File: src/rtl/cpu_pkg.sv
// Shared CPU definitions: controller state encodings, opcode constants,
// instruction field positions and the no-register select code.
package cpu_pkg;

  typedef enum logic [2:0] {
    IDLE      = 3'd0,
    FETCH     = 3'd1,
    DECODE    = 3'd2,
    DISPATCH  = 3'd3,
    WAIT_EXEC = 3'd4,
    HALT      = 3'd5
  } state_t;

  localparam logic [3:0] ADD_OP  = 4'h1;
  localparam logic [3:0] HALT_OP = 4'hF;

  localparam int OP_MSB = 15;
  localparam int OP_LSB = 12;
  localparam int P1_MSB = 11;
  localparam int P1_LSB = 6;
  localparam int P2_MSB = 5;
  localparam int P2_LSB = 0;

  localparam logic [5:0] NO_REG = 6'b111111;

endpackage

File: src/rtl/fetch_decode_fsm_instr_decoder.sv
// Purely combinational instruction splitter: IR -> opCode/para1/para2 plus
// legality and halt flags.
module instr_decoder #(
  parameter int         INSTR_W    = 16,
  parameter logic [15:0] LEGAL_MASK = 16'h7FFF,
  parameter logic [3:0]  HALT_OP    = cpu_pkg::HALT_OP
) (
  input  logic [INSTR_W-1:0] ir,
  output logic [3:0]         opCode,
  output logic [5:0]         para1,
  output logic [5:0]         para2,
  output logic               legal,
  output logic               isHalt
);
  import cpu_pkg::*;

  assign opCode = ir[OP_MSB:OP_LSB];
  assign para1  = ir[P1_MSB:P1_LSB];
  assign para2  = ir[P2_MSB:P2_LSB];
  assign legal  = LEGAL_MASK[opCode];
  assign isHalt = (opCode == HALT_OP);

endmodule

File: src/rtl/fetch_decode_fsm.sv
// Instruction fetch/decode controller: owns the PC, fetches one word, decodes it
// and dispatches to the execute stage. Optional memory-wait timeout: FETCH_TIMEOUT_EN.
module fetch_decode_fsm #(
  parameter int          ADDR_W      = 6,
  parameter int          INSTR_W     = 16,
  parameter logic [15:0] LEGAL_MASK  = 16'h7FFF,
  parameter logic [3:0]  HALT_OP     = cpu_pkg::HALT_OP,
  parameter int          TIMEOUT_CYC = 15
) (
  input  logic               clk,
  input  logic               reset,
  input  logic               run,
  output logic [ADDR_W-1:0]  memAddr,
  output logic               memRead,
  input  logic [INSTR_W-1:0] memData,
  input  logic               memValid,
  output logic [3:0]         opCode,
  output logic [5:0]         para1,
  output logic [5:0]         para2,
  output logic               start,
  input  logic               incr,
  input  logic               fetch,
  output logic               halted,
  output logic               err
);
  import cpu_pkg::*;

  state_t              state, stateNxt;
  logic [ADDR_W-1:0]   pc;
  logic [INSTR_W-1:0]  ir;
  logic                errSet;
  logic                showFields;
  logic                pcAdv;
  logic                fetchTimeout;
  logic [3:0]          decOp;
  logic [5:0]          decP1, decP2;
  logic                decLegal, decHalt;

  instr_decoder #(
    .INSTR_W   (INSTR_W),
    .LEGAL_MASK(LEGAL_MASK),
    .HALT_OP   (HALT_OP)
  ) uDecoder (
    .ir    (ir),
    .opCode(decOp),
    .para1 (decP1),
    .para2 (decP2),
    .legal (decLegal),
    .isHalt(decHalt)
  );

`ifdef FETCH_TIMEOUT_EN
  localparam int TO_W = $clog2(TIMEOUT_CYC + 1);
  logic [TO_W-1:0] waitCnt;

  // Counts cycles spent in FETCH; any other state re-arms it to zero.
  always_ff @(posedge clk) begin
    if (reset) begin
      waitCnt <= '0;
    end else begin
      waitCnt <= (state == FETCH) ? waitCnt + TO_W'(1) : '0;
    end
  end

  assign fetchTimeout = (waitCnt == TO_W'(TIMEOUT_CYC - 1));
`else
  // Timeout disabled: folds to a constant 0 for any legal TIMEOUT_CYC.
  assign fetchTimeout = (TIMEOUT_CYC < 0);
`endif

  assign pcAdv = incr && (state inside {FETCH, DECODE, DISPATCH, WAIT_EXEC});

  always_ff @(posedge clk) begin
    if (reset) begin
      state <= IDLE;
      pc    <= '0;
      ir    <= '0;
      err   <= 1'b0;
    end else begin
      state <= stateNxt;
      if (state == FETCH && memValid) ir <= memData;
      if (pcAdv) pc <= pc + ADDR_W'(1);
      if (errSet) err <= 1'b1;
    end
  end

  always_comb begin
    stateNxt   = state;
    errSet     = 1'b0;
    memRead    = 1'b0;
    start      = 1'b0;
    halted     = 1'b0;
    showFields = 1'b0;
    case (state)
      IDLE: begin
        if (run) stateNxt = FETCH;
      end
      FETCH: begin
        memRead = 1'b1;
        if (memValid) begin
          stateNxt = DECODE;
        end else if (fetchTimeout) begin
          errSet   = 1'b1;
          stateNxt = HALT;
        end
      end
      DECODE: begin
        showFields = 1'b1;
        if (decHalt) begin
          stateNxt = HALT;
        end else if (!decLegal) begin
          errSet   = 1'b1;
          stateNxt = HALT;
        end else begin
          stateNxt = DISPATCH;
        end
      end
      DISPATCH: begin
        showFields = 1'b1;
        start      = 1'b1;
        stateNxt   = WAIT_EXEC;
      end
      WAIT_EXEC: begin
        showFields = 1'b1;
        if (fetch) stateNxt = run ? FETCH : IDLE;
      end
      HALT: begin
        halted = 1'b1;
      end
      default: stateNxt = IDLE;
    endcase
  end

  assign memAddr = pc;
  assign opCode  = showFields ? decOp : 4'b0;
  assign para1   = showFields ? decP1 : NO_REG;
  assign para2   = showFields ? decP2 : NO_REG;

endmodule

File: config.mk
export PLATFORM = ihp-sg13g2
export DESIGN_NAME = fetch_decode_fsm
export DESIGN_NICKNAME = d
export VERILOG_FILES = /design/src/rtl/cpu_pkg.sv /design/src/rtl/fetch_decode_fsm_instr_decoder.sv /design/src/rtl/fetch_decode_fsm.sv
export SDC_FILE = /design/constraint.sdc
export NUM_CORES = 1
export LEC_CHECK = 0
export ABC_AREA = 1
export BUFFER_PORTS_ARGS = -buffer_cell sg13g2_buf_1
export CAP_MARGIN = 20
export CELL_PAD_IN_SITES_DETAIL_PLACEMENT = 1
export CELL_PAD_IN_SITES_GLOBAL_PLACEMENT = 2
export CORE_MARGIN = 17
export CORE_UTILIZATION = 29
export CTS_BUF_LIST = sg13g2_buf_4 sg13g2_buf_8
export CTS_CLUSTER_DIAMETER = 100
export DETAILED_ROUTE_END_ITERATION = 7
export PLACE_DENSITY = 0.76
export SKIP_CTS_REPAIR_TIMING = 1
export SLEW_MARGIN = 20
export SYNTH_ARGS = -nofsm -noshare
export SYNTH_HDL_FRONTEND = slang
export SYNTH_SLANG_ARGS = --single-unit
File: constraint.sdc
create_clock -name clk -period 0.9 [get_ports clk]
set_clock_uncertainty 0.15 [all_clocks]
set_input_delay 0.045 -clock clk [delete_from_list [all_inputs] [get_ports clk]]
set_output_delay 0.045 -clock clk [all_outputs]
set_load 0.01 [all_outputs]
# Word level (Yosys, flattened, before mapping)
# Memories as Yosys holds them, arrays and structs flattened. A register that Yosys moved wholly into a read port is not among the register bits.
# Cells that the tools add are included.
dict set report totals {
  regBits 26
  latchBits 0
  ram_bits 0
  romBits 16
  n_memories 1
}
# name words width rd rd_ports_with_merged_regs wr line
set memory_table {}
lappend memory_table {{(no name shown)} 16 1 1 1 0 fetch_decode_fsm_instr_decoder.sv:20} ;# assign legal = LEGAL_MASK[opCode];
dict set report classes {
  n_addsub 1
  multipliers 0
  n_div 0
  magnitude_cmp 1
  n_eq_ne 9
  shift 0
  muxes 20
  bitwise_logic 1
  reduce_logical 6
}
# operator count
set ops {}
lappend ops {{case mux 3 bit (6 select lines)} 1}
lappend ops {{2-to-1 mux 3 bit} 5}
lappend ops {{2-to-1 mux 4 bit} 3}
lappend ops {{2-to-1 mux 6 bit} 2}
lappend ops {{2-to-1 mux 1 bit} 9}
lappend ops {{adder 6 x 1 -> 6 bit (second input constant)} 1}
lappend ops {{equality test 3 x 2 -> 1 bit (second input constant)} 2}
lappend ops {{equality test 3 bit (second input constant)} 2}
lappend ops {{inequality test 2 bit (second input constant)} 3}
lappend ops {{less-than comparator 4 x 5 -> 1 bit (second input constant)} 1}
lappend ops {{equality test 4 bit (second input constant)} 1}
lappend ops {{AND reduction 4 bit} 1}
lappend ops {{nonzero test 4 bit} 1}
lappend ops {{equality test 3 x 1 -> 1 bit (second input constant)} 1}
lappend ops {{logical NOT 3 bit} 1}
lappend ops {{OR reduction 3 bit} 1}
lappend ops {{logical AND 1 bit} 2}
lappend ops {{NOT 1 bit} 1}

# Logic depth before layout (Yosys ltp)
# Gate-level depths: netlist (run 1).
dict set report logic_depth {
  word_depth 5
  ltp_mapped 8
  depth_no_buf 8
}

# Cells and area by module
# From an unflattened synthesis (run 1), not the netlist that was laid out.
dict set report hier_totals {
  hier_cells 191
  hier_area_um2 2609.1
}
# module n_inst cells_each area_each_um2 seq_area_each_um2
set modules_own_cells {}
lappend modules_own_cells {fetch_decode_fsm 1 169 2440.4 1273.7}
lappend modules_own_cells {instr_decoder 1 22 168.7 0.0}

# Worst setup path after synthesis (run 1)
# Ideal clock, no wire load.
dict set report synth_timing {
  path_type {register to register}
  startpoint {reg state[0]}
  endpoint {reg ir[13]}
  setup_time_ns 0.122
  arrival_time_ns 0.737
  setup_slack_ns -0.109
  stages_incl_launch_ff 9
  n_path_buf 1
  synth_period_minus_slack_ns 1.009
  cell_sequence {dfrbpq_1 inv_4 nor2_2 nand2_2 nor2_2 inv_4 buf_8 o21ai_1 a21oi_1}
}
dict set report synth_via {
  elab_chain_len 2
}
# element line
set synth_rtl {}
lappend synth_rtl {{start: declaration} fetch_decode_fsm.sv:28} ;# state_t state, stateNxt;
lappend synth_rtl {{start signal: assignment} fetch_decode_fsm.sv:80} ;# state <= stateNxt;
lappend synth_rtl {{equality test 3 x 1 -> 1 bit} fetch_decode_fsm.sv:81} ;# if (state == FETCH && memValid) ir <= memData;
lappend synth_rtl {{logical AND 1 bit} fetch_decode_fsm.sv:81}
lappend synth_rtl {{end signal: assignment} fetch_decode_fsm.sv:81}
lappend synth_rtl {{end: declaration} fetch_decode_fsm.sv:30} ;# logic [INSTR_W-1:0] ir;
# No other way between the ends.
# A chain may end at the register's enable or synchronous reset.

# Final worst setup path (run 1)
dict set report layout_timing {
  startpoint {reg state[1]}
  endpoint {reg pc[0], in the netlist memAddr[0]}
}
dict set report layout_via {
  elab_chain_len 3
}
# element line
set layout_rtl {}
lappend layout_rtl {{equality test 3 x 1 -> 1 bit, or another cell as far along} fetch_decode_fsm.sv:71} ;# assign pcAdv = incr && (state inside {FETCH, DECODE, DISPATCH, WAIT_EXEC});
lappend layout_rtl {{nonzero test 4 bit (*)} fetch_decode_fsm.sv:71}
lappend layout_rtl {{logical AND 1 bit (*)} fetch_decode_fsm.sv:71}
lappend layout_rtl {{end signal: assignment} fetch_decode_fsm.sv:82} ;# if (pcAdv) pc <= pc + ADDR_W'(1);
lappend layout_rtl {{end: declaration} fetch_decode_fsm.sv:29} ;# logic [ADDR_W-1:0] pc;
# Every way passes the cells marked *; elsewhere a longest branch is shown, timed or not.

==> summary.txt, run 1 <==
Outcome
  • Outcome: finished with violations
  • Failing checks: negative hold slack, negative setup slack

Finish
  • Utilization after layout: 48.1%
  • Sequential cell area: 1330 sq um
  • Antenna Cells: 0
  • Final Cell Area: 4090 sq um
  • Most common cell after layout, fill and taps aside: buf_1
  • Fill cells: 631
  • Layout cell share with drive strength beyond 1: 27.0%
  • Commonest non-fill, non-tap cells in the layout: 62 x buf_1, 30 x inv_1, 27 x tiehi, 24 x dfrbpq_1
  • Nets@finish: 339
  • Area grow syn2layout: 59.3%
  • Non-filler cells in the finished layout: 318
  • Area of the multi-input gates: 1090 sq um

STA
  • Final Hold Fails: 1
  • Slew @ Worst Pin: 0.196 ns
  • F_max: 890 MHz
  • Finish-stage setup viols: 46
  • Final worst slack: -0.223 ns
  • Fin. max-slew vios: 0
  • Max-slew headroom: 92.2%
  • Period minus WS final: 1.12 ns
  • Max-fanout violation count: 0
  • Final Cycle Share: 125%
  • Fin Setup TNS: -6.88 ns
  • Min Hold Slack: -0.000501 ns
  • RSZ-0062 raised after global routing: true

Drt
  • Wire per inst: 19.8 um
  • Routed Metal4 length: 2 um
  • TritonRoute pass-1 iters: 3
  • Drt initial violations: 46
  • Final ANT Viol Nets: 0
  • Routed wire length: 6.29 mm
  • Vias: 1410
  • Metal2 WL: 3.91 mm
  • Routed wl Metal3: 2.38 mm
  • DRC: 0
  • Drt via density: 4.43

Floorplanning
  • Die ar.: 16400 sq um
  • Top Ports: 48
  • Site row count: 24
  • Core region area: 8490 sq um
  • TAP cells: 0
  • Starting density of the core: 30.2%
  • Die Wd: 128 um
  • Die H: 128 um

Critical path
  • Largest fanout on the critical path: 5
  • Crit path kind: reg -> reg
  • R2r setup slk: -0.22 ns
  • Critical Path RT: 0.82 ns
  • WP data arrival: 1.04 ns
  • Endpoint type of the worst setup path: flip-flop
  • CP Launch Type: flip-flop

Clocking
  • TritonCTS Sinks: 27
  • TritonCTS clock tree: built
  • Clock buffer depth: 2
  • Reg clk slew, reported paths: 0.05 ns
  • Cts bufs inserted: 5
  • Clk Latency, worst-skew pair: 0.20 ns
  • CTS H-tree lvls: 2
  • CTS root buf: buf_4

Synth
  • Syn Inst Count: 178
  • Yosys warnings: 1
  • Synthesized area per cell: 14.4 sq um
  • Sequential share of the synthesized area: 51.6%
  • Seq cells post-synth: 27
  • Netlist Area Pre-Place: 2570 sq um
  • Synth unique cells: 21

Power and ir drop
  • VDD IR max: 0.00332 V
  • Leak pwr: 267 nW
  • Pwr Density: 730 nW/um^2

GRT
  • Largest net degree at the start of global routing: 9
  • All-Layer GR Usage: 4.97%
  • Initial antenna violation count: 0
  • GRT overflow: 0
  • Vias in the first global route: 1445
  • First-pass GRT wire length: 8.94 mm

Place
  • Post-DP HPWL: 4.76 mm
  • IO Port Bufs: 47
  • Placed insts: 283
  • Area post-placement: 3370 sq um
  • RePlAce Congestion: 0.506
  • Setup WS pre-CTS: -0.171 ns

Worst hold path
  • Hold crit path type: in -> reg

Flow run
  • Max-cap viol count: 0
[cell usage after synthesis (all sizes together)]
master,n,share of area [%]
inv,33,7.4
a21oi,26,9.8
nor2,16,4.8
nor2b,2,0.85
nand3,3,1.1
o21ai,21,7.4
tiehi,1,0.28
dfrbpq,27,52
nand2,35,10
nand3b,1,0.50
nand4,2,0.85
nor3,5,1.8
buf,6,3.3
[per-stage QoR]
| step | power, W | hold WS, ns |
|---|---|---|
| 5_1_grt | 0.00314 | 0.0150 |
| 3_5_place_dp | 0.00231 | 0.0970 |
| 4_1_cts | 0.00280 | -0.121 |
| 6_report | 0.00298 | -0.000501 |
| 3_3_place_gp | 0.00230 | 0.0951 |
| 2_1_floorplan | 0.00208 | -0.0523 |
[worst max-delay path, cell delays in order (launching register included)]
cell and delay (ns):
dfrbpq_2 0.22, inv_2 0.04, nor2_2 0.04, a21oi_2 0.10, buf_2 0.11, nand2_1 0.06, nand2_2 0.06, nor2b_2 0.04
buf_1 0.08, nor3_2 0.09
[flip-flops by register name, summed over array words and instances, names as in the netlist]
name      count
decLegal      1
err           1
ir           16
memAddr       6
state         3
[kinds of logic (layout without fill, tap and decap cells)]
family | after synthesis | after routing | share of synthesized area, %
simple gates | 64 | 64 | 20.2
compound gates | 47 | 47 | 17.3
buf+inv | 39 | 153 | 10.7
flops | 27 | 27 | 51.6
other cells | 1 | 27 | 0.283
[path summary, 6_finish.rpt]
kind,end,startpoint,depth (start not counted)
min reg2reg,err,err,2
max,memAddr[0],state[1],9
max reg2reg,memAddr[0],state[1],9
min,memAddr[5],incr,4
[final cells by class]
cell class | instances | share of cell area, %
sequential | 27 | 32.5
timing repair buffer | 112 | 28.8
multi-input combinational | 111 | 26.8
inverter | 33 | 5.02
tie | 27 | 4.79
clock buffer | 5 | 1.78
clock inverter | 3 | 0.399
[metal layers]
metal   vias up  track usage [%]  part of all wire [%]
Metal1      837                -                     -
Metal4        0                0                 0.032
Metal5        -                0                     0
Metal3        2             7.11                    38
Metal2      571             13.5                    62
[where the power goes]
group | internal (W) | switching [W] | total [W]
combinational | 0.000355 | 0.000365 | 0.000720
clock | 0.000216 | 0.000270 | 0.000487
sequential | 0.00175 | 0.0000299 | 0.00178
total | 0.00232 | 0.000666 | 0.00298
Note: power is estimated with default switching activity, not from simulation.
==> inputs of run 2 (changes only) <==
--- a/config.mk
+++ b/config.mk
@@ -5,17 +5,16 @@
 export SDC_FILE = /design/constraint.sdc
 export NUM_CORES = 1
 export LEC_CHECK = 0
-export ABC_AREA = 1
 export BUFFER_PORTS_ARGS = -buffer_cell sg13g2_buf_1
 export CAP_MARGIN = 20
 export CELL_PAD_IN_SITES_DETAIL_PLACEMENT = 1
-export CELL_PAD_IN_SITES_GLOBAL_PLACEMENT = 2
+export CELL_PAD_IN_SITES_GLOBAL_PLACEMENT = 1
 export CORE_MARGIN = 17
-export CORE_UTILIZATION = 29
+export CORE_UTILIZATION = 37
 export CTS_BUF_LIST = sg13g2_buf_4 sg13g2_buf_8
 export CTS_CLUSTER_DIAMETER = 100
 export DETAILED_ROUTE_END_ITERATION = 7
-export PLACE_DENSITY = 0.76
+export PLACE_DENSITY = 0.77
 export SKIP_CTS_REPAIR_TIMING = 1
 export SLEW_MARGIN = 20
 export SYNTH_ARGS = -nofsm -noshare
==> run 2 against run 1 <==
The run still ends with negative hold slack, negative setup slack unresolved; cell area shrank 3.6%; highest routed layer unchanged; utilization rose by 12 points; clock power is 3% lower; largest power group unchanged; largest cell class unchanged.
==> summary.txt, run 2 <==
Outcome
  • Outcome: finished with violations
  • Failing checks: negative hold slack, negative setup slack

Finish
  • Non-filler cells in the finished layout: 294 (-7.5%)
  • Fill cells: 479 (-24%)
  • Nets@finish: 317 (-6.5%)
  • Antenna Cells: 0 (unchanged)
  • Layout cell share with drive strength beyond 1: 23.5% (-3.6 points)
  • Area grow syn2layout: 54.5%
  • Reg with most FFs: ir
  • Commonest non-fill, non-tap cells in the layout: 62 x buf_1, 27 x tiehi, 25 x nand2_2, 23 x dfrbpq_1, 23 x buf_2
  • Max reg flops: 16 (unchanged)
  • Most common cell after layout, fill and taps aside: buf_1

Drt
  • Drt initial violations: 47 (+2.2%)
  • Routed wire length: 6.99 mm (+11%)
  • Drt via density: 4.95 (+12%)
  • Vias: 1454 (+3.1%)
  • Wire per inst: 23.8 um (+20%)
  • Final ANT Viol Nets: 0 (unchanged)
  • DRC: 0 (unchanged)
  • TritonRoute pass-1 iters: 4 (+1)

STA
  • Fin Setup TNS: -12.32 ns (-5.44 ns)
  • Final worst slack: -0.346 ns (-0.122 ns)
  • Final Hold Fails: 1 (unchanged)
  • Final Cycle Share: 138% (+14 points)
  • Slew @ Worst Pin: 0.191 ns (-0.00461 ns)
  • Period minus WS final: 1.25 ns (+0.122 ns)
  • Max-fanout violation count: 0 (unchanged)
  • Finish-stage setup viols: 46 (unchanged)
  • Fin. max-slew vios: 0 (unchanged)
  • F_max: 803 MHz (-9.8%)
  • Max-slew headroom: 92.4% (+0.18 points)
  • Min Hold Slack: -0.0253 ns (-0.0248 ns)
  • RSZ-0062 raised after global routing: true

Clocking
  • Clk Latency, worst-skew pair: 0.20 ns (about the same)
  • Reg clk slew, reported paths: 0.05 ns (about the same)
  • TritonCTS clock tree: built
  • Clock buffer depth: 2 (unchanged)
  • CTS root buf: buf_4
  • TritonCTS Sinks: 27 (unchanged)
  • CTS H-tree lvls: 2 (unchanged)
  • Cts bufs inserted: 5 (unchanged)

Power and ir drop
  • Sw power: 0.000459 W (-31%)
  • Sequential share of power: 66.5% (+6.9 points)
  • Leak pwr: 152 nW (-43%)
  • Comb pwr share: 14.9% (-9.2 points)
  • Pint: 0.00207 W (-11%)
  • Switching share of power: 18.1% (-4.2 points)
  • VDD IR max: 0.00458 V (+38%)
  • Clock share of power: 18.6% (+2.3 points)
  • Pwr Density: 643 nW/um^2 (-12%)

Critical path
  • Critical Path Start: state[1]
  • Crit path kind: reg -> out
  • CP Launch Type: flip-flop
  • WP data arrival: 1.05 ns (about the same)
  • Endpoint type of the worst setup path: output port
  • Largest fanout on the critical path: 7 (+2)
  • Critical Path RT: 0.70 ns (-0.12 ns)
  • Reg2reg start: state[1]

GRT
  • Largest net degree at the start of global routing: 9 (unchanged)
  • All-Layer GR Usage: 6.38% (+1.4 points)
  • Vias in the first global route: 1481 (+2.5%)
  • GRT overflow: 0 (unchanged)
  • Initial antenna violation count: 0 (unchanged)
  • First-pass GRT wire length: 9.62 mm (+7.7%)

Synth
  • Dominant cells by area after synthesis: dfrbpq_1 52%, nand2_1 9.7%, a21oi_1 7.8%, nand2b_1 6.0%, o21ai_1 2.5%
  • Syn Inst Count: 160 (-10%)
  • Synthesized area per cell: 15.9 sq um (+11%)
  • Netlist Area Pre-Place: 2550 sq um (-0.57%)
  • Ys flop type: dfrbpq_1
  • Sequential share of the synthesized area: 51.8% (+0.29 points)
  • Synth unique cells: 28 (+33%)
  • Count leader, synth: nand2_1
  • Yosys warnings: 1 (unchanged)
  • Seq cells post-synth: 27 (unchanged)
  • Post-synth top cells: 34 x nand2_1, 27 x dfrbpq_1, 22 x a21oi_1, 17 x nand2b_1, 8 x nor2_1
  • Post-synth top area share: 51.8% (+0.29 points)
  • Area leader, netlist: dfrbpq_1

Place
  • Placed insts: 264 (-6.7%)
  • RePlAce Congestion: 0.495 (-2.2%)
  • Post-DP HPWL: 5.03 mm (+5.8%)
  • Setup WS pre-CTS: -0.202 ns (-0.0309 ns)
  • IO Port Bufs: 47 (unchanged)

Flow run
  • Max-cap viol count: 0 (unchanged)

Floorplanning
  • TAP cells: 0 (unchanged)
  • Core region area: 6550 sq um (-23%)
  • Site row count: 21 (-13%)
  • Die H: 117 um (-8.6%)
  • Die ar.: 13700 sq um (-16%)
  • Top Ports: 48 (unchanged)
  • Starting density of the core: 38.9% (+8.7 points)
  • Die Wd: 117 um (-8.6%)

Worst hold path
  • Hold crit path type: in -> reg
  • Min-delay src: run
==> run 2: cell count changes after synthesis, moves of 3 or more <==
cell	delta
nand2_2	-3
nor3_1	-4
and2_1	+4
nor2_1	-6
a21oi_2	-3
xor2_1	+4
o21ai_1	-14
inv_1	-26
nand2b_1	+17
==> run 2: path summary, 6_finish.rpt <==
check | slack (ns) | cells after the start | to
setup reg to reg | -0.32 | 6 | memAddr[0]
setup / recovery | -0.35 | 6 | opCode[3]
hold / removal | -0.03 | 3 | state[0]
hold reg to reg | 0.15 | 2 | ir[1]
==> run 2: worst max-delay path: stages, from the launching register on <==
cell and delay, ns:
dfrbpq_2 0.21, nand2b_1 0.11, o21ai_1 0.14, buf_4 0.15, buf_1 0.08, and2_1 0.08
buf_2 0.08
==> run 2: logic make-up after synthesis <==
kind of cell | after synthesis | share of synthesized area [%]
AND/OR/NAND/NOR | 80 | 26.8
AO/OA/AOI/OAI | 31 | 11.3
flip-flops | 27 | 51.8
buffers and inverters | 15 | 5.97
XOR/XNOR | 4 | 2.28
multiplexers | 2 | 1.49
other | 1 | 0.284
==> run 2: metrics by stage <==
step / util, % / power, W / cell area [sq um]
after floorplan: - / 0.00189 / 2900
after global placement: 52.0 / 0.00198 / 3410
after detailed placement: 52.0 / 0.00199 / 3410
after CTS: 53.2 / 0.00246 / 3480
after global routing: 60.1 / 0.00264 / 3940
final: 60.1 / 0.00253 / 3940
==> run 2: routing by layer <==
metal	global-route usage, %	wire [um]
Metal5	0	0
Metal4	0	177
Metal3	9.35	2670
Metal2	17.2	4140
==> run 2: cell type report <==
class	count	area [sq um]	share of cell area, %
clock buffer	5	72.6	1.84
inverter	5	27.2	0.691
sequential	27	1330	33.7
clock inverter	1	5.44	0.138
multi-input combinational	117	1160	29.5
tie	27	196	4.97
timing repair buffer	112	1150	29.1
==> run 2: power groups by stage <==
stage               combinational, W  clock (W)  sequential [W]
floorplan                   0.000180          0         0.00171
global placement            0.000277          0         0.00170
detailed placement          0.000284          0         0.00171
CTS                         0.000287   0.000486         0.00168
global route                0.000416   0.000540         0.00168
finish                      0.000378   0.000470         0.00168
==> inputs of run 3 (changes only) <==
--- a/config.mk
+++ b/config.mk
@@ -12,9 +12,9 @@
 export CORE_MARGIN = 17
 export CORE_UTILIZATION = 37
 export CTS_BUF_LIST = sg13g2_buf_4 sg13g2_buf_8
-export CTS_CLUSTER_DIAMETER = 100
+export CTS_CLUSTER_DIAMETER = 200
 export DETAILED_ROUTE_END_ITERATION = 7
-export PLACE_DENSITY = 0.77
+export PLACE_DENSITY = 0.88
 export SKIP_CTS_REPAIR_TIMING = 1
 export SLEW_MARGIN = 20
 export SYNTH_ARGS = -nofsm -noshare
==> constraint.sdc (replaced) <==
create_clock -name clk -period 0.9 [get_ports clk]
set_clock_uncertainty 0.15 [all_clocks]
set_input_delay 0.045 -clock clk [delete_from_list [all_inputs] [get_ports clk]]
set_output_delay 0.045 -clock clk [all_outputs]
set_load 0.1 [all_outputs]
==> run 3 against run 2 <==
Worst setup slack got worse by 0.054 ns; register-to-register slack got worse by 0.05 ns; the run still ends with negative hold slack, negative setup slack unresolved; combinational power increased by 76%; critical path type unchanged; sequential power about the same; first-iteration DRC count increased by 34%; hold slack got worse by 0.012 ns; count of clock-buffer cells in the layout unchanged; highest routed layer unchanged; total power increased by 12%; die area unchanged.
==> summary.txt, run 3 (same netlist as run 2, synthesis figures left out) <==
Drt
  • Final ANT Viol Nets: 0 (unchanged)
  • Drt initial violations: 63 (+34%)
  • DRC: 0 (unchanged)
  • Wire per inst: 26.2 um (+10%)
  • Vias: 1564 (+7.6%)
  • Drt via density: 5.23 (+5.8%)
  • TritonRoute pass-1 iters: 4 (unchanged)
  • Routed wire length: 7.82 mm (+12%)

STA
  • Fin. max-slew vios: 0 (unchanged)
  • RSZ-0062 raised after global routing: true
  • Final worst slack: -0.399 ns (-0.0539 ns)
  • Final Hold Fails: 1 (unchanged)
  • Min Hold Slack: -0.0371 ns (-0.0119 ns)
  • F_max: 770 MHz (-4.2%)
  • Max-slew headroom: 92.5% (+0.14 points)
  • Finish-stage setup viols: 46 (unchanged)
  • Final Cycle Share: 144% (+6.0 points)
  • Max-fanout violation count: 0 (unchanged)
  • Period minus WS final: 1.30 ns (+0.0539 ns)
  • Fin Setup TNS: -15.12 ns (-2.79 ns)
  • Slew @ Worst Pin: 0.188 ns (-0.00351 ns)

Floorplanning
  • TAP cells: 0 (unchanged)
  • Starting density of the core: 38.9% (unchanged)
  • Die H: 117 um (unchanged)
  • Core region area: 6550 sq um (unchanged)
  • Top Ports: 48 (unchanged)
  • Die Wd: 117 um (unchanged)
  • Die ar.: 13700 sq um (unchanged)
  • Site row count: 21 (unchanged)

Outcome
  • Failing checks: negative hold slack, negative setup slack
  • Outcome: finished with violations

Power and ir drop
  • Leak pwr: 137 nW (-9.7%)
  • VDD IR max: 0.00399 V (-13%)
  • Pwr Density: 639 nW/um^2 (-0.53%)
  • Total power: 0.00285 W (+12%)

GRT
  • First-pass GRT wire length: 9.63 mm (about the same)
  • Initial antenna violation count: 0 (unchanged)
  • Gr busiest metal: Metal2
  • All-Layer GR Usage: 6.31% (-0.067 points)
  • Metal2 Track Usage GR: 16.4% (-0.73 points)
  • GR Layer Usage Metal3: 9.66% (+0.31 points)
  • GRT overflow: 0 (unchanged)
  • GR Util Metal4: 0% (unchanged)
  • Largest net degree at the start of global routing: 9 (unchanged)
  • Vias in the first global route: 1516 (+2.4%)

Finish
  • Reg with most FFs: ir
  • Area grow syn2layout: 74.5%
  • Antenna Cells: 0 (unchanged)
  • Max reg flops: 16 (unchanged)
  • Layout cell share with drive strength beyond 1: 33.1% (+9.6 points)
  • Most common cell after layout, fill and taps aside: buf_1
  • Nets@finish: 320 (+0.95%)
  • Commonest non-fill, non-tap cells in the layout: 50 x buf_1, 31 x buf_8, 27 x tiehi, 23 x nand2_2, 21 x dfrbpq_1
  • Fill cells: 421 (-12%)

Critical path
  • Crit-path slowest cell: dfrbpq_2
  • Critical Path RT: 0.70 ns (about the same)
  • Worst-path cell chain: buf_8 > nand2b_1 > o21ai_1 > buf_4 > buf_16 > nand2b_1 > buf_8
  • Max incr delay on CP: 0.22 ns (about the same)
  • Endpoint type of the worst setup path: output port
  • WP data arrival: 1.10 ns (+0.05 ns)
  • CP Launch Type: flip-flop
  • Crit path kind: reg -> out
  • Largest fanout on the critical path: 7 (unchanged)

Clocking
  • CTS root buf: buf_4
  • Clock buffer depth: 2 (unchanged)
  • Cts bufs inserted: 5 (unchanged)
  • TritonCTS clock tree: built
  • TritonCTS Sinks: 27 (unchanged)
  • Clk Latency, worst-skew pair: 0.20 ns (about the same)
  • Reg clk slew, reported paths: 0.06 ns (about the same)
  • CTS H-tree lvls: 2 (unchanged)

Place
  • RePlAce Congestion: 0.502 (+1.4%)
  • IO Port Bufs: 47 (unchanged)
  • Post-DP HPWL: 5.00 mm (-0.59%)

Worst hold path
  • Hold crit path type: in -> reg

Flow run
  • Max-cap viol count: 0 (unchanged)
[run 3: power by group]
group          switching, W  total (W)  internal (W)
clock              0.000281   0.000498      0.000216
sequential        0.0000179    0.00168       0.00167
combinational      0.000368   0.000664      0.000296
total              0.000667    0.00285       0.00218
[run 3: cell type report]
type	instances	area, sq um	share of cell area [%]
sequential	27	1330	30.0
tie	27	196	4.40
timing repair buffer	115	1600	35.9
inverter	5	27.2	0.611
multi-input combinational	117	1210	27.2
clock buffer	5	72.6	1.63
clock inverter	3	16.3	0.367
[run 3: path summary, 6_finish.rpt]
path | start | endpoint | cells after the start | slack (ns)
worst max-delay path | state[1] | para2[0] | 7 | -0.40
worst min-delay path | run | state[0] | 3 | -0.04
worst max register to register | state[1] | ir[8] | 8 | -0.37
worst min register to register | err | err | 2 | 0.14
[run 3: per-layer routing]
| layer | routed length, um | vias to the layer above | part of all wire, % |
|---|---|---|---|
| Metal2 | 4440 | 743 | 57 |
| Metal4 | 206 | 0 | 2.6 |
| Metal3 | 3170 | 23 | 41 |
| Metal5 | 0 | - | 0 |
| Metal1 | - | 798 | - |
[run 3: worst max-delay path: cells and delay by family, from the launching register on]
family / cells / cell delay, ns
buf+inv: 4 / 0.46
flops: 1 / 0.22
simple gates: 2 / 0.16
compound gates: 1 / 0.06
[run 3: stage by stage]
| step | instances | cell area [sq um] | worst slack (ns) | utilization [%] | hold WS, ns |
|---|---|---|---|---|---|
| 5_1_grt | 299 | 4450 | -0.491 | 67.9 | -0.00199 |
| 3_5_place_dp | 262 | 3770 | -0.261 | 57.5 | 0.0723 |
| 4_1_cts | 270 | 3860 | -0.495 | 58.8 | -0.142 |
| 3_3_place_gp | 262 | 3770 | -0.209 | 57.5 | 0.0623 |
| 6_report | 299 | 4450 | -0.399 | 67.9 | -0.0371 |
| 2_1_floorplan | 186 | 2910 | -0.381 | - | -0.00179 |
